Note: the PDK is modified. The flow below ran on IHP SG13G2 with a modified .lib file, in which the cells' delays, pin capacitances and power were randomly rescaled. The results are therefore not those of the original IHP SG13G2. The other PDK files (.lef, .gds, wire RC) are unchanged.

--- config.mk ---
export PLATFORM = ihp-sg13g2
export DESIGN_NAME = div_result_bcd_flat
export DESIGN_NICKNAME = d
export VERILOG_FILES = /design/src/rtl/div_result_bcd_pkg.sv /design/src/rtl/div_result_bcd_if.sv /design/src/rtl/div_result_bcd_add3.sv /design/src/rtl/div_result_bcd.sv /design/src/flat_wrapper.sv
export SDC_FILE = /design/constraint.sdc
export NUM_CORES = 1
export LEC_CHECK = 0
export ABC_AREA = 1
export BUFFER_PORTS_ARGS = -buffer_cell sg13g2_buf_2
export CAP_MARGIN = 0
export CORE_MARGIN = 24
export CORE_UTILIZATION = 35
export DETAILED_ROUTE_END_ITERATION = 16
export HOLD_SLACK_MARGIN = 0.1
export LIB_FILES = /design/modified/sg13g2_stdcell_typ_1p20V_25C.lib
export SLEW_MARGIN = 10
export SYNTH_ARGS = -nofsm -noshare
export SYNTH_HDL_FRONTEND = slang
export SYNTH_SLANG_ARGS = --single-unit
--- constraint.sdc ---
create_clock -name clk -period 0.9 [get_ports clk]
set_input_delay 0.135 -clock clk [delete_from_list [all_inputs] [get_ports clk]]
set_output_delay 0.135 -clock clk [all_outputs]
set_load 0.1 [all_outputs]
--- src/rtl/div_result_bcd_pkg.sv ---
// Shared types and constants for the divider result / BCD conversion stage.
package div_result_pkg;

  // FSM states of the result stage
  typedef enum logic [1:0] {
    ST_IDLE  = 2'd0,
    ST_ACK   = 2'd1,
    ST_CONV  = 2'd2,
    ST_VALID = 2'd3
  } state_t;

  // res_err encodings
  localparam logic [1:0] ERR_NONE = 2'b00;
  localparam logic [1:0] ERR_DBZ  = 2'b01;
  localparam logic [1:0] ERR_OV   = 2'b10;

  // BCD digit counts: quotient 0..1023, remainder 0..31
  localparam int Q_DIGITS = 4;
  localparam int R_DIGITS = 2;

  // One binary bit per conversion cycle
  localparam int CONV_CYCLES = 10;
  localparam int CNT_W       = 4;

endpackage

--- src/rtl/div_result_bcd_if.sv ---
// Bundle of divider-side and consumer-side signals of the result stage.
// slave  : the result stage itself
// master : the environment (divider + consumer)
interface div_result_bcd_if
  import div_result_pkg::*;
#(
  parameter int Q_W = 10,
  parameter int R_W = 5
);

  logic                    div_done;
  logic [Q_W-1:0]          div_q;
  logic [Q_W:0]            div_a;
  logic                    div_dbz;
  logic                    div_ov;
  logic                    got_result;
  logic                    res_valid;
  logic                    res_ready;
  logic [4*Q_DIGITS-1:0]   q_bcd;
  logic [4*R_DIGITS-1:0]   r_bcd;
  logic [1:0]              res_err;
  logic                    busy;

  modport slave (
    input  div_done, div_q, div_a, div_dbz, div_ov, res_ready,
    output got_result, res_valid, q_bcd, r_bcd, res_err, busy
  );

  modport master (
    output div_done, div_q, div_a, div_dbz, div_ov, res_ready,
    input  got_result, res_valid, q_bcd, r_bcd, res_err, busy
  );

endinterface

--- src/rtl/div_result_bcd_add3.sv ---
// Double-dabble digit correction: add 3 to a BCD digit that is 5 or more.
module bcd_add3 (
  input  logic [3:0] digit,
  output logic [3:0] adj
);

  // correction applied before each left shift
  always_comb begin
    adj = digit;
    if (digit >= 4'd5) adj = digit + 4'd3;
  end

endmodule

--- src/rtl/div_result_bcd.sv ---
// Result stage of the restoring divider: captures quotient/remainder/flags,
// acknowledges the divider, converts both values to packed BCD one bit per
// cycle and offers the result to the consumer on a valid/ready handshake.
//
// state    | meaning
// ---------+-----------------------------------------------------------
// ST_IDLE  | waiting for div_done; outputs hold the previous result
// ST_ACK   | one-cycle got_result pulse; error check, conversion setup
// ST_CONV  | 10 shift-add-3 steps, quotient and remainder in parallel
// ST_VALID | res_valid high until res_ready
module div_result_bcd
  import div_result_pkg::*;
#(
  parameter int Q_W = 10,
  parameter int R_W = 5
) (
  input  logic             clk,
  input  logic             rst,
  div_result_bcd_if.slave  bus
);

  localparam int QB_W = 4 * Q_DIGITS;
  localparam int RB_W = 4 * R_DIGITS;
  localparam logic [CNT_W-1:0] CNT_LOAD = CNT_W'(CONV_CYCLES - 1);

  state_t            state;
  state_t            state_nxt;
  logic [CNT_W-1:0]  cnt;
  logic [Q_W-1:0]    q_sh;
  logic [Q_W-1:0]    r_sh;
  logic              dbz_l;
  logic              ov_l;
  logic [QB_W-1:0]   q_bcd_r;
  logic [RB_W-1:0]   r_bcd_r;
  logic [1:0]        err_r;
  logic [QB_W-1:0]   q_adj;
  logic [RB_W-1:0]   r_adj;
  logic              unused_a_hi;

  // upper bits of the divider accumulator are not part of the remainder
  assign unused_a_hi = ^bus.div_a[Q_W:R_W];

  // per-digit add-3 correction of the working BCD registers
  for (genvar i = 0; i < Q_DIGITS; i++) begin : g_q_add3
    bcd_add3 u_add3 (
      .digit (q_bcd_r[4*i +: 4]),
      .adj   (q_adj[4*i +: 4])
    );
  end

  for (genvar i = 0; i < R_DIGITS; i++) begin : g_r_add3
    bcd_add3 u_add3 (
      .digit (r_bcd_r[4*i +: 4]),
      .adj   (r_adj[4*i +: 4])
    );
  end

  // state, counter and datapath registers
  always_ff @(posedge clk) begin
    if (!rst) begin
      state   <= ST_IDLE;
      cnt     <= '0;
      q_sh    <= '0;
      r_sh    <= '0;
      dbz_l   <= 1'b0;
      ov_l    <= 1'b0;
      q_bcd_r <= '0;
      r_bcd_r <= '0;
      err_r   <= ERR_NONE;
    end else begin
      state <= state_nxt;
      case (state)
        ST_IDLE: begin
          if (bus.div_done) begin
            q_sh  <= bus.div_q;
            r_sh  <= {{(Q_W-R_W){1'b0}}, bus.div_a[R_W-1:0]};
            dbz_l <= bus.div_dbz;
            ov_l  <= bus.div_ov;
          end
        end
        ST_ACK: begin
          q_bcd_r <= '0;
          r_bcd_r <= '0;
          if (dbz_l) begin
            err_r <= ERR_DBZ;
          end else if (ov_l) begin
            err_r <= ERR_OV;
          end else begin
            err_r <= ERR_NONE;
            cnt   <= CNT_LOAD;
          end
        end
        ST_CONV: begin
          // correct digits, then shift {bcd, binary} left by one
          q_bcd_r <= {q_adj[QB_W-2:0], q_sh[Q_W-1]};
          r_bcd_r <= {r_adj[RB_W-2:0], r_sh[Q_W-1]};
          q_sh    <= {q_sh[Q_W-2:0], 1'b0};
          r_sh    <= {r_sh[Q_W-2:0], 1'b0};
          cnt     <= cnt - 1'b1;
        end
        default: ;
      endcase
    end
  end

  // next-state logic; div_done and res_ready only matter in their own state
  always_comb begin
    state_nxt = state;
    case (state)
      ST_IDLE:  if (bus.div_done) state_nxt = ST_ACK;
      ST_ACK:   state_nxt = (dbz_l || ov_l) ? ST_VALID : ST_CONV;
      ST_CONV:  if (cnt == '0) state_nxt = ST_VALID;
      ST_VALID: if (bus.res_ready) state_nxt = ST_IDLE;
      default:  state_nxt = ST_IDLE;
    endcase
  end

  // state-decoded handshake outputs
  always_comb begin
    bus.got_result = (state == ST_ACK);
    bus.res_valid  = (state == ST_VALID);
    bus.busy       = (state != ST_IDLE);
  end

  assign bus.q_bcd   = q_bcd_r;
  assign bus.r_bcd   = r_bcd_r;
  assign bus.res_err = err_r;

endmodule

--- src/flat_wrapper.sv ---
// flat-port wrapper written by rule: the top's interface ports become plain ports
module div_result_bcd_flat import div_result_pkg::*;
#(
  parameter int Q_W = 10,
  parameter int R_W = 5
)
  (clk, rst, bus_div_done, bus_div_q, bus_div_a, bus_div_dbz, bus_div_ov, bus_res_ready, bus_got_result, bus_res_valid, bus_q_bcd, bus_r_bcd, bus_res_err, bus_busy);
  div_result_bcd_if #(.Q_W(Q_W), .R_W(R_W)) bus_i ();
  input  logic clk;
  input  logic rst;
  input wire logic [$bits(bus_i.div_done)-1:0] bus_div_done;
  input wire logic [$bits(bus_i.div_q)-1:0] bus_div_q;
  input wire logic [$bits(bus_i.div_a)-1:0] bus_div_a;
  input wire logic [$bits(bus_i.div_dbz)-1:0] bus_div_dbz;
  input wire logic [$bits(bus_i.div_ov)-1:0] bus_div_ov;
  input wire logic [$bits(bus_i.res_ready)-1:0] bus_res_ready;
  output wire logic [$bits(bus_i.got_result)-1:0] bus_got_result;
  output wire logic [$bits(bus_i.res_valid)-1:0] bus_res_valid;
  output wire logic [$bits(bus_i.q_bcd)-1:0] bus_q_bcd;
  output wire logic [$bits(bus_i.r_bcd)-1:0] bus_r_bcd;
  output wire logic [$bits(bus_i.res_err)-1:0] bus_res_err;
  output wire logic [$bits(bus_i.busy)-1:0] bus_busy;
  assign bus_i.div_done = bus_div_done;
  assign bus_i.div_q = bus_div_q;
  assign bus_i.div_a = bus_div_a;
  assign bus_i.div_dbz = bus_div_dbz;
  assign bus_i.div_ov = bus_div_ov;
  assign bus_i.res_ready = bus_res_ready;
  assign bus_got_result = bus_i.got_result;
  assign bus_res_valid = bus_i.res_valid;
  assign bus_q_bcd = bus_i.q_bcd;
  assign bus_r_bcd = bus_i.r_bcd;
  assign bus_res_err = bus_i.res_err;
  assign bus_busy = bus_i.busy;
  div_result_bcd #(.Q_W(Q_W), .R_W(R_W)) u_core (.clk(clk), .rst(rst), .bus(bus_i));
endmodule
--- ihp-sg13g2_excerpts/config.mk ---
# From ihp-sg13g2/config.mk (excerpt)
# A value set with ?= is a default, which the design's own settings replace.
export DONT_USE_CELLS += \
sg13g2_lgcp_1 \
sg13g2_sighold \
sg13g2_slgcp_1 \
sg13g2_dfrbp_2
export IO_PLACER_V ?= Metal2
export IO_PLACER_H ?= Metal3
export MIN_ROUTING_LAYER    ?= Metal2
export MAX_ROUTING_LAYER    ?= Metal5
--- ihp-sg13g2_excerpts/tech.lef ---
# From ihp-sg13g2/lef/sg13g2_tech.lef (excerpt)
LAYER Metal1
  TYPE ROUTING ;
  DIRECTION HORIZONTAL ;
  PITCH 0.42 ;
  WIDTH 0.16 ;
END Metal1
LAYER Metal2
  TYPE ROUTING ;
  DIRECTION VERTICAL ;
  PITCH 0.48 ;
  WIDTH 0.20 ;
END Metal2
LAYER Metal3
  TYPE ROUTING ;
  DIRECTION HORIZONTAL ;
  PITCH 0.42 ;
  WIDTH 0.20 ;
END Metal3
LAYER Metal4
  TYPE ROUTING ;
  DIRECTION VERTICAL ;
  PITCH 0.48 ;
  WIDTH 0.20 ;
END Metal4
LAYER Metal5
  TYPE ROUTING ;
  DIRECTION HORIZONTAL ;
  PITCH 0.42 ;
  WIDTH 0.20 ;
END Metal5
# From ihp-sg13g2/lef/sg13g2_stdcell.lef (excerpt)
SITE CoreSite
  CLASS CORE ;
  SIZE 0.48 BY 3.78 ;
END CoreSite
--- ihp-sg13g2_excerpts/setRC.tcl ---
# From ihp-sg13g2/setRC.tcl (excerpt)
# kohm/um and pF/um, for estimates until the routed wires are extracted.
set_layer_rc -layer Metal2 -resistance 2.53519E-03 -capacitance 1.69121E-04
set_layer_rc -layer Metal3 -resistance 1.54329E-03 -capacitance 1.82832E-04
set_layer_rc -layer Metal4 -resistance 6.31424E-04 -capacitance 1.66454E-04
set_layer_rc -layer Metal5 -resistance 6.84051E-04 -capacitance 8.57431E-05
set_wire_rc -signal -resistance 2.07259E-03 -capacitance 1.73072E-04
set_wire_rc -clock -resistance 2.48603E-03 -capacitance 1.44812E-04
--- ihp-sg13g2_excerpts/modified/cells.lib ---
/* modified .lib (not the original values) */
/* An excerpt, not the whole library; the values are the modified ones that the flow read. It holds,
   for a selection of cell families, the type with the most instances after synthesis of run 1. It
   also covers part of the worst setup path after layout of run 1. Some of that path's arcs have
   their delay table, with only the index points near the path's slews and loads. Further tables are
   examples, with their first few index points only. Other cells, attributes and tables are omitted.
   */
/* /design/modified/sg13g2_stdcell_typ_1p20V_25C.lib (modified) */
library (sg13g2_stdcell_typ_1p20V_25C) {
  delay_model : table_lookup;
  capacitive_load_unit (1,pf);
  leakage_power_unit : "1pW";
  time_unit : "1ns";
  voltage_unit : "1V";
  input_threshold_pct_fall : 50;
  input_threshold_pct_rise : 50;
  nom_voltage : 1.2;
  output_threshold_pct_fall : 50;
  output_threshold_pct_rise : 50;
  slew_lower_threshold_pct_fall : 20;
  slew_lower_threshold_pct_rise : 20;
  slew_upper_threshold_pct_fall : 80;
  slew_upper_threshold_pct_rise : 80;
  power_lut_template (POWER_7x7ds1) {
    variable_1 : input_transition_time;
    variable_2 : total_output_net_capacitance;
  }
  lu_table_template (TIMING_DELAY_7x7ds1) {
    variable_1 : input_net_transition;
    variable_2 : total_output_net_capacitance;
  }
  power_lut_template (passive_POWER_7x1ds1) {
    variable_1 : input_transition_time;
  }
  cell (sg13g2_a21oi_1) {
    area : 9.072;
    cell_leakage_power : 68.6862;
    pin (Y) {
      direction : "output";
      function : "!((A1*A2)+B1)";
      timing () {
        related_pin : "A1";
        timing_sense : negative_unate;
        timing_type : combinational;
        cell_rise (TIMING_DELAY_7x7ds1) {
          index_1 ("0.0186, 0.0966, 0.174");
          index_2 ("0.001, 0.0234");
          values ( \
            "0.032368, 0.123305", \
            "0.050127, 0.145702", \
            "0.0598483, 0.164532" \
          );
        }
      }
      internal_power () {
        related_pin : "B1";
        rise_power (POWER_7x7ds1) {
          index_1 ("0.0186, 0.0966");
          index_2 ("0.001, 0.0234");
          values ( \
            "0.00227092, 0.00272402", \
            "0.00221073, 0.00247201" \
          );
        }
      }
    }
    pin (A1) {
      direction : "input";
      capacitance : 0.00283308;
    }
    pin (A2) {
      direction : "input";
      capacitance : 0.00286652;
    }
    pin (B1) {
      direction : "input";
      capacitance : 0.00270559;
    }
  }
  cell (sg13g2_buf_1) {
    area : 7.2576;
    cell_leakage_power : 62.8807;
    pin (X) {
      direction : "output";
      function : "A";
    }
    pin (A) {
      direction : "input";
      capacitance : 0.00296504;
    }
  }
  cell (sg13g2_buf_2) {
    area : 9.072;
    pin (X) {
      direction : "output";
      function : "A";
      timing () {
        related_pin : "A";
        timing_sense : positive_unate;
        timing_type : combinational;
        cell_rise (TIMING_DELAY_7x7ds1) {
          index_1 ("0.0966, 0.174");
          index_2 ("0.0468, 0.078, 0.1296");
          values ( \
            "0.110364, 0.139655, 0.187828", \
            "0.127587, 0.156923, 0.205156" \
          );
        }
      }
    }
    pin (A) {
      direction : "input";
      capacitance : 0.00343123;
    }
  }
  cell (sg13g2_dfrbpq_1) {
    area : 48.9888;
    cell_leakage_power : 454.359;
    pin (Q) {
      direction : "output";
      function : "IQ";
    }
    pin (CLK) {
      direction : "input";
      capacitance : 0.00326822;
      internal_power () {
        rise_power (passive_POWER_7x1ds1) {
          index_1 ("0.0186, 0.0966, 0.174");
          values ( \
            "0.00806416, 0.00778216, 0.00780144" \
          );
        }
      }
    }
    pin (D) {
      direction : "input";
      capacitance : 0.00167515;
    }
    pin (RESET_B) {
      direction : "input";
      capacitance : 0.00600226;
    }
    ff (IQ,IQN) {
      clear : "RESET_B'";
      clocked_on : "CLK";
      next_state : "D";
    }
  }
  cell (sg13g2_dfrbpq_2) {
    area : 50.8032;
    pin (Q) {
      direction : "output";
      function : "IQ";
      timing () {
        related_pin : "CLK";
        timing_sense : non_unate;
        timing_type : rising_edge;
        cell_rise (TIMING_DELAY_7x7ds1) {
          index_1 ("0.0186, 0.0966, 0.174");
          index_2 ("0.001, 0.0468");
          values ( \
            "0.155755, 0.222498", \
            "0.190676, 0.25741", \
            "0.214565, 0.281284" \
          );
        }
      }
    }
    pin (CLK) {
      direction : "input";
      capacitance : 0.00327929;
    }
    pin (D) {
      direction : "input";
      capacitance : 0.00167947;
    }
    pin (RESET_B) {
      direction : "input";
      capacitance : 0.00605425;
    }
    ff (IQ,IQN) {
      clear : "RESET_B'";
      clocked_on : "CLK";
      next_state : "D";
    }
  }
  cell (sg13g2_inv_1) {
    area : 5.4432;
    cell_leakage_power : 42.8422;
    pin (Y) {
      direction : "output";
      function : "!(A)";
    }
    pin (A) {
      direction : "input";
      capacitance : 0.0031542;
    }
  }
  cell (sg13g2_inv_2) {
    area : 7.2576;
    pin (Y) {
      direction : "output";
      function : "!(A)";
      timing () {
        related_pin : "A";
        timing_sense : negative_unate;
        timing_type : combinational;
        cell_fall (TIMING_DELAY_7x7ds1) {
          index_1 ("0.0186, 0.0966, 0.174");
          index_2 ("0.001, 0.0468");
          values ( \
            "0.0162646, 0.0673669", \
            "0.032165, 0.110214", \
            "0.0403845, 0.142119" \
          );
        }
      }
    }
    pin (A) {
      direction : "input";
      capacitance : 0.00624237;
    }
  }
  cell (sg13g2_nand2_1) {
    area : 7.2576;
    cell_leakage_power : 68.2463;
    pin (Y) {
      direction : "output";
      function : "!(A*B)";
      timing () {
        related_pin : "A";
        timing_sense : negative_unate;
        timing_type : combinational;
        cell_rise (TIMING_DELAY_7x7ds1) {
          index_1 ("0.0186, 0.0966");
          index_2 ("0.001, 0.0234, 0.039");
          values ( \
            "0.0168113, 0.0642766, 0.096271", \
            "0.0323421, 0.0958396, 0.128975" \
          );
        }
      }
      internal_power () {
        related_pin : "B";
        rise_power (POWER_7x7ds1) {
          index_1 ("0.0186, 0.0966");
          index_2 ("0.001, 0.0234, 0.039");
          values ( \
            "0.00212915, 0.00229019, 0.00226325", \
            "0.00196264, 0.0021416, 0.00214727" \
          );
        }
      }
    }
    pin (A) {
      direction : "input";
      capacitance : 0.00337654;
    }
    pin (B) {
      direction : "input";
      capacitance : 0.0034844;
    }
  }
  cell (sg13g2_nor2_2) {
    area : 10.8864;
    pin (Y) {
      direction : "output";
      function : "!(A+B)";
      timing () {
        related_pin : "B";
        timing_sense : negative_unate;
        timing_type : combinational;
        cell_rise (TIMING_DELAY_7x7ds1) {
          index_1 ("0.0186, 0.0966");
          index_2 ("0.0234, 0.039");
          values ( \
            "0.10031, 0.146425", \
            "0.134574, 0.181724" \
          );
        }
      }
    }
    pin (A) {
      direction : "input";
      capacitance : 0.00528102;
    }
    pin (B) {
      direction : "input";
      capacitance : 0.00509993;
    }
  }
  cell (sg13g2_nor2b_1) {
    area : 9.072;
    cell_leakage_power : 62.5238;
    pin (Y) {
      direction : "output";
      function : "!(A+!B_N)";
    }
    pin (A) {
      direction : "input";
      capacitance : 0.00266037;
    }
    pin (B_N) {
      direction : "input";
      capacitance : 0.002062;
    }
  }
  cell (sg13g2_o21ai_1) {
    area : 9.072;
    cell_leakage_power : 55.7216;
    pin (Y) {
      direction : "output";
      function : "!((A1+A2)*B1)";
      timing () {
        related_pin : "A1";
        timing_sense : negative_unate;
        timing_type : combinational;
        cell_rise (TIMING_DELAY_7x7ds1) {
          index_1 ("0.0186, 0.0966");
          index_2 ("0.001, 0.0234");
          values ( \
            "0.0614942, 0.205737", \
            "0.0877204, 0.235549" \
          );
        }
      }
    }
    pin (A1) {
      direction : "input";
      capacitance : 0.00333783;
    }
    pin (A2) {
      direction : "input";
      capacitance : 0.00330719;
    }
    pin (B1) {
      direction : "input";
      capacitance : 0.00317753;
    }
  }
  cell (sg13g2_tiehi) {
    area : 7.2576;
    cell_leakage_power : 24.9684;
    pin (L_HI) {
      direction : "output";
      function : "1";
    }
  }
  cell (sg13g2_xnor2_1) {
    area : 14.5152;
    cell_leakage_power : 163.604;
    pin (Y) {
      direction : "output";
      function : "!(A^B)";
      timing () {
        related_pin : "A";
        timing_sense : non_unate;
        timing_type : combinational;
        cell_rise (TIMING_DELAY_7x7ds1) {
          index_1 ("0.0186, 0.0966, 0.174");
          index_2 ("0.001, 0.0234");
          values ( \
            "0.0391652, 0.134219", \
            "0.0589952, 0.15738", \
            "0.071314, 0.177384" \
          );
        }
      }
    }
    pin (A) {
      direction : "input";
      capacitance : 0.00668993;
    }
    pin (B) {
      direction : "input";
      capacitance : 0.00605509;
    }
  }
}
# results with the modified .lib
Cells and area after synthesis of run 1, for the excerpt's cell types
cells by type
  cell type         count  area of all instances (sq um)
  nand2_1           73     529.8
  a21oi_1           62     562.5
  dfrbpq_1          54     2645.4
  inv_1             29     157.9
  o21ai_1           19     172.4
  nor2b_1           13     117.9
  buf_1             12     87.1
  nor2_2            2      21.8
  buf_2             2      18.1
  inv_2             2      14.5
  xnor2_1           1      14.5
  tiehi             1      7.3
  other types (10)  65     649.2
  all cells         335    4998.3

Slew, load and delay along the final worst setup path of run 1
Extracted parasitics: loads include the wires, and delays are computed at the effective capacitance, not at the whole load.

start of the path
  path kind = flip-flop to output port
  launch clock arrival = 0.1564 ns

arc by arc
  cell type  pins      transitions   input wire delay (ns)  input transition (ns)  output load (pF)  cell delay (ns)
  dfrbpq_2   CLK to Q  rise to rise  0.0000                 0.0346                 0.0283            0.2026
  inv_2      A to Y    rise to fall  0.0003                 0.0638                 0.0179            0.0500
  nor2_2     B to Y    fall to rise  0.0001                 0.0378                 0.0254            0.1146
  buf_2      A to X    rise to rise  0.0004                 0.1209                 0.1042            0.1674

at the end point
  arrival = 0.6948 ns
  required time = 0.7650 ns
  setup slack = 0.0702 ns

# results with the modified .lib
==> run_results.csv, run 1 <==
group,metric,value,unit
status,status,"complete, no violations",
setup_path,ff2ff_path_depth,6,
clock_network,cts_buffers,9,
synthesis,synth_comb_area_leader,"simple AND/OR/NAND/NOR gates",
power_and_ir_drop,powerDensity,725,nW/um2
timing,slew_headroom,91.2,%
timing,finalCritPeriodShare,92.2,%
timing,hold_slack,0.116,ns
synthesis,synth_compound_area_share,18.9,%
timing,hold_violations,0,
global_routing,grt_max_degree,9,
synthesis,synthXorXnorAreaFrac,0.290,%
timing,worst_pin_slew,0.221,ns
worst_hold_path,min-delay-start,"rst",
routing,first_pass_iters,4,
layout,utilization,45.7,%
synthesis,synth_seq_cells,54,
setup_path,slowest_delay,0.20,ns
floorplanning,n_tap_cell,0,
timing,setup_viol,0,
clock_network,clockBufferDepth,2,
routing,drt-total-wl,8930,um
global_routing,grt_first_pass_wirelength,14500,um
setup_path,critPathMaxFanout,5,
global_routing,antenna_found_initial,0,
floorplanning,num_rows,30,
clock_network,clkTransAtPathRegs,0.03,ns
routing,vias,2406,
clock_network,h-tree-depth,3,
synthesis,synth_seq_area_share,52.9,%
clock_network,root_buffer,"buf_4",
layout,n_antenna_cell,0,
setup_path,cp-startpoint,"u_core.state[0]",
placed_design,gp_congestion,0.503,
floorplanning,io_pins,56,
worst_hold_path,worstHoldPathCells,3,
routing,ant_nets,0,
routing,first_iter_violations,100,
power_and_ir_drop,total_power,0.00447,W
timing,max_freq,1.21,GHz
setup_path,cp.required,0.76,ns
setup_path,r2r_start,"u_core.state[1]",
placed_design,port_buffers,49,
setup_path,startpoint_type,"flop",
floorplanning,coreArea,13500,um2
clock_network,worst_skew_pair.late_latency,0.16,ns
floorplanning,die_h,168,um
routing,post_drt_wl_per_cell,19.1,um
global_routing,grt_pass1_vias,2400,
routing,maxUsedRoutingLayer,"Metal4",
timing,rsz0062_at_grt,"no",
routing,wirelength_metal2,4590,um
floorplanning,die_w,168,um
setup_path,cp_cell_sequence,"inv_2, nor2_2, buf_2",
worst_hold_path,hold_class,"input port to flop",
setup_path,path_depth,3,
timing,maxSlewViolCount,0,
clock_network,cts_tree,"done",
synthesis,synthSimpleGateAreaFrac,21.9,%
routing,dr_wl_metal4,104,um
routing,drc,0,
layout,area_growth,23.3,%
floorplanning,die-area,28100,um2
timing,period_needed,0.830,ns
power_and_ir_drop,cellLeakagePower,225,nW
synthesis,avgSynthCellArea,14.9,um2
synthesis,ys_warn_count,1,
run,maxCapViolCount,0,
power_and_ir_drop,irDropWorstVdd,19500,uV
synthesis,syn_area,5000,um2
setup_path,cp_data_arrival_time,0.69,ns
setup_path,cp_num_buf_inv,2,
routing,dr_wl_metal3,4230,um
synthesis,ys_types,22,
placed_design,hpwl,7000,um
setup_path,end_kind,"primary output",
synthesis,postSynthCellCount,335,
timing,drv_fanout,0,
routing,via_per_inst,5.15,
clock_network,cts.sinks,54,
layout,final_layout_size_suffix_gt1_share,17.1,%
setup_path,critPathTopFamily,"buffers and inverters",
layout,final_nets,494,
global_routing,grt_usage,4.42,%
floorplanning,initial_core_util,37.0,%
layout,mostFrequentLayoutCell,"nand2_1",
synthesis,synth_mux_area_share,0,%
setup_path,critPathSlowestCell,"dfrbpq_2",
global_routing,grt_overflow,0,
timing,fin_skew,0.00501,ns
setup_path,crit_type,"flop to primary output",
layout,layout_common_cells,"nand2_1, a21oi_1, buf_2, tiehi, dfrbpq_1",
## synthesized netlist by cell type
| cell | n | area share, % |
|---|---|---|
| a21o_1 | 7 | 1.8 |
| a21oi_1 | 62 | 11 |
| a21oi_2 | 1 | 0.29 |
| a22oi_1 | 10 | 2.2 |
| buf_1 | 12 | 1.7 |
| buf_2 | 2 | 0.36 |
| dfrbpq_1 | 54 | 53 |
| inv_1 | 29 | 3.2 |
| inv_2 | 2 | 0.29 |
| inv_4 | 1 | 0.22 |
| nand2_1 | 73 | 11 |
| nand2_2 | 2 | 0.44 |
| nand2b_1 | 2 | 0.36 |
| nand3_1 | 22 | 4.0 |
| nand3b_1 | 7 | 1.8 |
| nand4_1 | 1 | 0.22 |
| nor2_1 | 12 | 1.7 |
| nor2_2 | 2 | 0.44 |
| nor2b_1 | 13 | 2.4 |
| o21ai_1 | 19 | 3.4 |
| tiehi | 1 | 0.15 |
| xnor2_1 | 1 | 0.29 |
## worst paths after layout
check,to,slack [ns]
setup / recovery,bus_got_result,0.07
hold / removal,u_core.ov_l,0.12
setup reg to reg,u_core.bus.q_bcd[12],0.08
hold reg to reg,u_core.bus.res_err[1],0.26
## stage by stage
step                TNS [ns]  worst slack (ns)  cell area [um2]  std cells
global placement           0            0.0717             5960        453
finish                     0            0.0702             6160        467
floorplan              -4.00            -0.147             5400        388
CTS                        0            0.0346             6140        466
global route               0          0.000332             6160        467
detailed placement         0            0.0487             5960        453
## timing repair
action,in CTS,in global routing
resized for setup,0,5
setup endpoints to repair,0,28
hold buffers,2,0
endpoints found under the hold margin,2,0
setup buffers,0,1
## worst reg2reg max path: stages, from the launching register on
cell,delay (ns)
dfrbpq_2,0.19
inv_2,0.05
nor2_2,0.12
buf_1,0.08
buf_1,0.13
nand3_1,0.09
a21oi_1,0.05
## final cells by class
class / count / area, um2
tie: 54 / 392
inverter: 32 / 187
timing repair buffer: 82 / 726
clock buffer: 11 / 149
sequential: 54 / 2650
multi-input combinational: 234 / 2060
fill: 844 / 7340
## report_power, final
group	internal, W	total [W]	switching [W]
Combinational	0.000270	0.000886	0.000616
Sequential	0.00256	0.00264	0.0000810
Clock	0.000393	0.000942	0.000548
Total	0.00322	0.00447	0.00125
## sequential cells by signal (all words and copies together) (netlist names)
| name | cells |
|---|---|
| u_core.bus.r_bcd | 8 |
| u_core.q_sh | 10 |
| u_core.bus.res_err | 2 |
| u_core.state | 2 |
| u_core.dbz_l | 1 |
| u_core.ov_l | 1 |
| u_core.r_sh | 10 |
| u_core.cnt | 4 |
| u_core.bus.q_bcd | 16 |
## metal layers
| layer | vias up | global-route usage (%) |
|---|---|---|
| Metal4 | 0 | 0 |
| Metal1 | 1373 | - |
| Metal3 | 21 | 7.40 |
| Metal2 | 1012 | 10.6 |
| Metal5 | - | 0 |
## cells by family after synthesis
family / after synthesis
simple gates: 134
compound gates: 99
flops: 54
buf+inv: 46
xor+xnor: 1
other cells: 1
Power figures use the tool's default switching activity.
==> run 2: changes to the inputs <==
Settings changed: ABC_AREA 1 to 0, PLACE_DENSITY from default to 0.64, SLEW_MARGIN 10 to default.
# results with the modified .lib
==> run 2 against run 1 <==
  * Register-to-register slack worse by 0.03 ns
  * Clock skew is 0.00056 ns lower
  * Sequential power hardly changed
  * Global-route usage is 0.69 points higher
  * Fmax is 2.3% lower
  * Hold slack better by 0.0058 ns
  * Critical path type is now flop to flop
  * Largest cell class unchanged
  * Largest power group unchanged
==> run_results.csv, run 2 <==
group,metric,value,unit
status,status,"complete, no violations",
setup_path,cp-startpoint,"u_core.state[1]",
layout,area_growth,32.8,%
timing,hold_violations,0,
layout,n_antenna_cell,0,
clock_network,clkTransAtPathRegs,0.04,ns
setup_path,end_kind,"flop",
floorplanning,coreArea,14100,um2
global_routing,grt_first_pass_wirelength,17000,um
worst_hold_path,worstHoldPathCells,3,
global_routing,grt_overflow,0,
layout,finalInstanceArea,6710,um2
setup_path,reg2reg_setup_slack,0.05,ns
synthesis,synth_most_common_cell,"dfrbpq_1",
setup_path,critPathCapture,"u_core.bus.r_bcd[1]",
clock_network,h-tree-depth,3,
synthesis,yosysTopAreaCellShare,52.4,%
power_and_ir_drop,powerDensity,712,nW/um2
timing,rsz0062_at_grt,"no",
placed_design,placed_area,6210,um2
timing,setup_viol,0,
clock_network,clockBufferDepth,2,
placed_design,hpwl,8100,um
routing,vias,2722,
floorplanning,num_rows,31,
global_routing,grt_usage,5.11,%
timing,drv_fanout,0,
synthesis,postSynthCellCount,315,
timing,maxSlewViolCount,0,
floorplanning,die_h,168,um
clock_network,cts_tree,"done",
synthesis,syn_area,5050,um2
synthesis,ys_warn_count,1,
routing,first_iter_violations,133,
timing,period_needed,0.849,ns
synthesis,ys.flop_type,"dfrbpq_1",
setup_path,timing.rr.end,"u_core.bus.r_bcd[1]",
global_routing,grt_max_degree,9,
setup_path,cp.required,0.95,ns
power_and_ir_drop,cellLeakagePower,233,nW
synthesis,synth_area_leaders,"dfrbpq_1, o21ai_1, a22oi_1",
clock_network,cts.sinks,54,
layout,layout_common_cells,"buf_2, tiehi, o21ai_1, buf_1",
floorplanning,initial_core_util,35.9,%
timing,max_freq,1.18,GHz
floorplanning,die_w,168,um
placed_design,gp_congestion,0.533,
timing,worst_pin_slew,0.177,ns
floorplanning,n_tap_cell,0,
layout,utilization,47.7,%
routing,post_drt_wl_per_cell,22.4,um
timing,fin_skew,0.00445,ns
routing,drt-total-wl,10700,um
floorplanning,io_pins,56,
timing,slew_headroom,92.9,%
layout,mostFrequentLayoutCell,"buf_2",
setup_path,crit_type,"flop to flop",
global_routing,grt_pass1_vias,2703,
routing,via_per_inst,5.72,
synthesis,synth_top_area_cell,"dfrbpq_1",
power_and_ir_drop,irDropWorstVdd,14600,uV
timing,tns,0,ns
run,maxCapViolCount,0,
synthesis,avgSynthCellArea,16.0,um2
synthesis,ys_types,28,
placed_design,port_buffers,49,
layout,final_layout_size_suffix_gt1_share,23.5,%
clock_network,cts_buffers,9,
routing,first_pass_iters,4,
setup_path,critPathMaxFanout,8,
timing,finalCritPeriodShare,94.3,%
layout,final_nets,498,
layout,largest_reg_flops,16,
setup_path,cp_data_arrival_time,0.90,ns
synthesis,synth_seq_area_share,52.4,%
clock_network,root_buffer,"buf_4",
setup_path,r2r_start,"u_core.state[1]",
worst_hold_path,hold_class,"input port to flop",
routing,ant_nets,0,
setup_path,ff2ff_path_depth,6,
global_routing,antenna_found_initial,0,
floorplanning,die-area,28300,um2
synthesis,ys_top_cells_by_count,"dfrbpq_1, o21ai_1, a21oi_1, a22oi_1, nand2_1",
clock_network,worst_skew_pair.late_latency,0.16,ns
setup_path,startpoint_type,"flop",
routing,drc,0,
synthesis,synth_seq_cells,54,
## run 2: changes by cell type after synthesis, moves of 5 or more
cell      previous run  this run
nand3b_1             7         1
a22oi_1             10        34
nor2_1              12        25
nand3_1             22         3
and2_1               0        17
a21oi_1             62        34
o21ai_1             19        52
nor2b_1             13         8
inv_1               29         4
nand4_1              1         6
nand2_1             73        28
or2_1                0         6
## run 2: how the worst min path moves through the flow
| stage | startpoint | to | slack [ns] |
|---|---|---|---|
| 4_1_cts | bus_div_a[0] | u_core.r_sh[0] | 0.11 |
| 3_3_place_gp | u_core.r_sh[5] | u_core.r_sh[5] | 0.25 |
| 2_1_floorplan | bus_div_q[8] | u_core.q_sh[8] | 0.21 |
| 6_report | bus_div_a[0] | u_core.r_sh[0] | 0.12 |
| 5_1_grt | bus_div_a[0] | u_core.r_sh[0] | 0.11 |
| 3_5_place_dp | bus_div_q[6] | u_core.q_sh[6] | 0.26 |
## run 2: report_power, final
group	total (W)	internal, W	switching [W]
logic	0.00108	0.000423	0.000659
clock network	0.00107	0.000454	0.000616
registers	0.00262	0.00254	0.0000799
## run 2: worst max-delay path: stages (launching register included)
cell and delay (ns):
dfrbpq_2 0.19, buf_8 0.06, buf_8 0.05, and2_2 0.10, and2_2 0.17, and2_1 0.12, a21o_1 0.05
## run 2: repair_timing
| action | 4_1_cts | 5_1_grt |
|---|---|---|
| hold buffers | 14 | 0 |
| setup buffers | 3 | 5 |
| resized for setup | 2 | 6 |
| cloned | 0 | 0 |
| hold endpoints to repair | 14 | 0 |
| endpoints found under the setup margin | 23 | 10 |
| pin swaps | 2 | 1 |
## run 2: kinds of logic (layout without fill, tap and decap cells)
logic type | count (synthesis) | in the layout | share of synthesized area, %
AND/OR/NAND/NOR | 103 | 103 | 17.4
buffers and inverters | 23 | 131 | 3.45
AO/OA/AOI/OAI | 128 | 128 | 24.8
other | 1 | 54 | 0.144
multiplexers | 1 | 1 | 0.359
XOR/XNOR | 5 | 5 | 1.44
flip-flops | 54 | 54 | 52.4
## run 2: per-layer routing
layer	GRT usage [%]	vias to the layer above	wire, um
Metal2	12.4	1222	5380
Metal5	0	-	0
Metal4	0	0	340
Metal3	8.49	69	4930
Metal1	-	1431	-
## run 2: final cells by class
type / count / area [um2]
Fill cell: 852 / 7350
Sequential cell: 54 / 2690
Multi-Input combinational cell: 237 / 2240
Timing Repair Buffer: 109 / 1160
Tie cell: 54 / 392
Clock buffer: 16 / 185
Inverter: 6 / 39.9
## run 2: per-stage QoR
step	power [W]	hold slack, ns	setup WS [ns]	cells
after global routing	0.00503	0.109	0.00823	476
after floorplan	0.00325	0.213	-0.0605	368
after CTS	0.00478	0.113	0.0197	471
final	0.00478	0.122	0.0511	476
after detailed placement	0.00363	0.256	-0.0198	438
after global placement	0.00362	0.252	0.00157	438
==> run 3: changes to the inputs <==
Settings changed: CTS_BUF_LIST from default to sg13g2_buf_4 sg13g2_buf_8.
# results with the modified .lib
==> run 3 against run 2 <==
  * Clock skew down 0.00086 ns
  * Wire length down 0.51%
  * Fmax up 0.23%
  * Largest cell class unchanged
==> run_results.csv, run 3 (same netlist as run 2, synthesis figures left out) <==
group,metric,value,unit
clock_network,cts_tree,"done",
global_routing,grt_pass1_vias,2709,
setup_path,startpoint_type,"flop",
layout,mostFrequentLayoutCell,"buf_2",
clock_network,cts_buffers,9,
floorplanning,die_h,168,um
setup_path,slowest_delay,0.19,ns
global_routing,antenna_found_initial,0,
power_and_ir_drop,powerDensity,703,nW/um2
timing,drv_fanout,0,
layout,area_growth,32.5,%
clock_network,clockBufferDepth,2,
timing,rsz0062_at_grt,"no",
timing,maxSlewViolCount,0,
setup_path,crit_type,"flop to flop",
layout,finalInstanceArea,6690,um2
run,maxCapViolCount,0,
setup_path,critPathMaxFanout,8,
setup_path,cp_num_buf_inv,2,
routing,wirelength_metal2,5430,um
placed_design,hpwl,8100,um
status,status,"complete, no violations",
routing,first_pass_iters,4,
routing,ant_nets,0,
clock_network,worst_skew_pair.late_latency,0.16,ns
worst_hold_path,hold_class,"input port to flop",
placed_design,dp_cells,438,
routing,vias,2714,
clock_network,clkTransAtPathRegs,0.04,ns
setup_path,cp_cell_sequence,"buf_8, buf_8, and2_2, and2_2, and2_1, a21o_1",
global_routing,grt_first_pass_wirelength,16900,um
setup_path,cp.required,0.95,ns
power_and_ir_drop,total_power,0.00470,W
routing,drt-total-wl,10600,um
timing,max_freq,1.18,GHz
floorplanning,die_w,168,um
layout,final_nets,498,
placed_design,gp_congestion,0.533,
timing,finalCritPeriodShare,94.1,%
setup_path,critPathSlowestCell,"dfrbpq_2",
timing,fin_skew,0.00359,ns
layout,layout_common_cells,"buf_2, tiehi, o21ai_1, a21oi_1, a22oi_1",
floorplanning,coreArea,14100,um2
global_routing,grt_usage,5.08,%
floorplanning,num_rows,31,
clock_network,h-tree-depth,3,
setup_path,cp_data_arrival_time,0.90,ns
timing,slew_headroom,92.9,%
floorplanning,initial_core_util,35.9,%
floorplanning,die-area,28300,um2
clock_network,root_buffer,"buf_4",
floorplanning,io_pins,56,
layout,n_antenna_cell,0,
setup_path,critPathTopFamily,"simple AND/OR/NAND/NOR gates",
timing,setup_viol,0,
global_routing,grt_max_degree,9,
floorplanning,n_tap_cell,0,
routing,via_per_inst,5.70,
power_and_ir_drop,irDropWorstVdd,14700,uV
placed_design,port_buffers,49,
timing,worst_pin_slew,0.177,ns
global_routing,grt_overflow,0,
routing,dr_wl_metal4,295,um
power_and_ir_drop,cellLeakagePower,234,nW
layout,stdcell_count,476,
routing,drc,0,
setup_path,end_kind,"flop",
routing,post_drt_wl_per_cell,22.3,um
layout,final_layout_size_suffix_gt1_share,23.1,%
routing,dr_wl_metal3,4870,um
routing,first_iter_violations,135,
timing,period_needed,0.847,ns
timing,hold_violations,0,
layout,largest_reg_flops,16,
placed_design,placed_area,6210,um2
clock_network,cts.sinks,54,
## run 3: cell count changes in the layout (fill, tap and decap cells not counted), sizes merged
cell | previous run | this run
buf | 111 | 104
inv | 6 | 13
## run 3: tightest hold or removal path, delay by kind of cell
kind,cells,cell delay [ns]
AOI/OAI and AO/OA,1,0.05
buffers and inverters,1,0.04
and+or+nand+nor,1,0.03
## run 3: what timing repair did
item | 4_1_cts | 5_1_grt
pin swaps | 2 | 1
setup buffers | 3 | 5
hold endpoints to repair | 14 | 0
hold buffers | 14 | 0
setup endpoints to repair | 23 | 11
resized for setup | 2 | 6
## run 3: metal layers
layer / track usage [%] / vias to the layer above / part of all wire (%)
Metal5: 0 / - / 0.057
Metal3: 8.49 / 70 / 46
Metal2: 12.2 / 1214 / 51
Metal4: 0 / 2 / 2.8
Metal1: - / 1428 / -
## run 3: area by class of cell
cell class                      count  area [um2]
Timing Repair Buffer              109        1160
Clock buffer                        9         131
Inverter                            6        39.9
Clock inverter                      7        38.1
Tie cell                           54         392
Fill cell                         852        7370
Sequential cell                    54        2690
Multi-Input combinational cell    237        2240
## run 3: stage by stage
step                setup WS, ns  TNS [ns]  hold WS (ns)  utilization [%]
finish                    0.0530         0         0.122             47.6
detailed placement       -0.0198   -0.0664         0.256             44.2
global placement         0.00157         0         0.252             44.2
floorplan                -0.0605    -0.275         0.213                -
CTS                       0.0195         0         0.113             47.2
global route             0.00830         0         0.109             47.6
## run 3: worst paths after layout
path                         from                  end  cells past startpoint  slack (ns)
setup / recovery  u_core.state[1]  u_core.bus.r_bcd[1]                      6        0.05
setup reg to reg  u_core.state[1]  u_core.bus.r_bcd[1]                      6        0.05
hold / removal       bus_div_a[0]       u_core.r_sh[0]                      3        0.12
hold reg to reg    u_core.r_sh[9]       u_core.r_sh[9]                      2        0.27
## run 3: power breakdown
group	switching, W	internal, W
Sequential	0.0000797	0.00254
Clock	0.000613	0.000381
Combinational	0.000661	0.000423
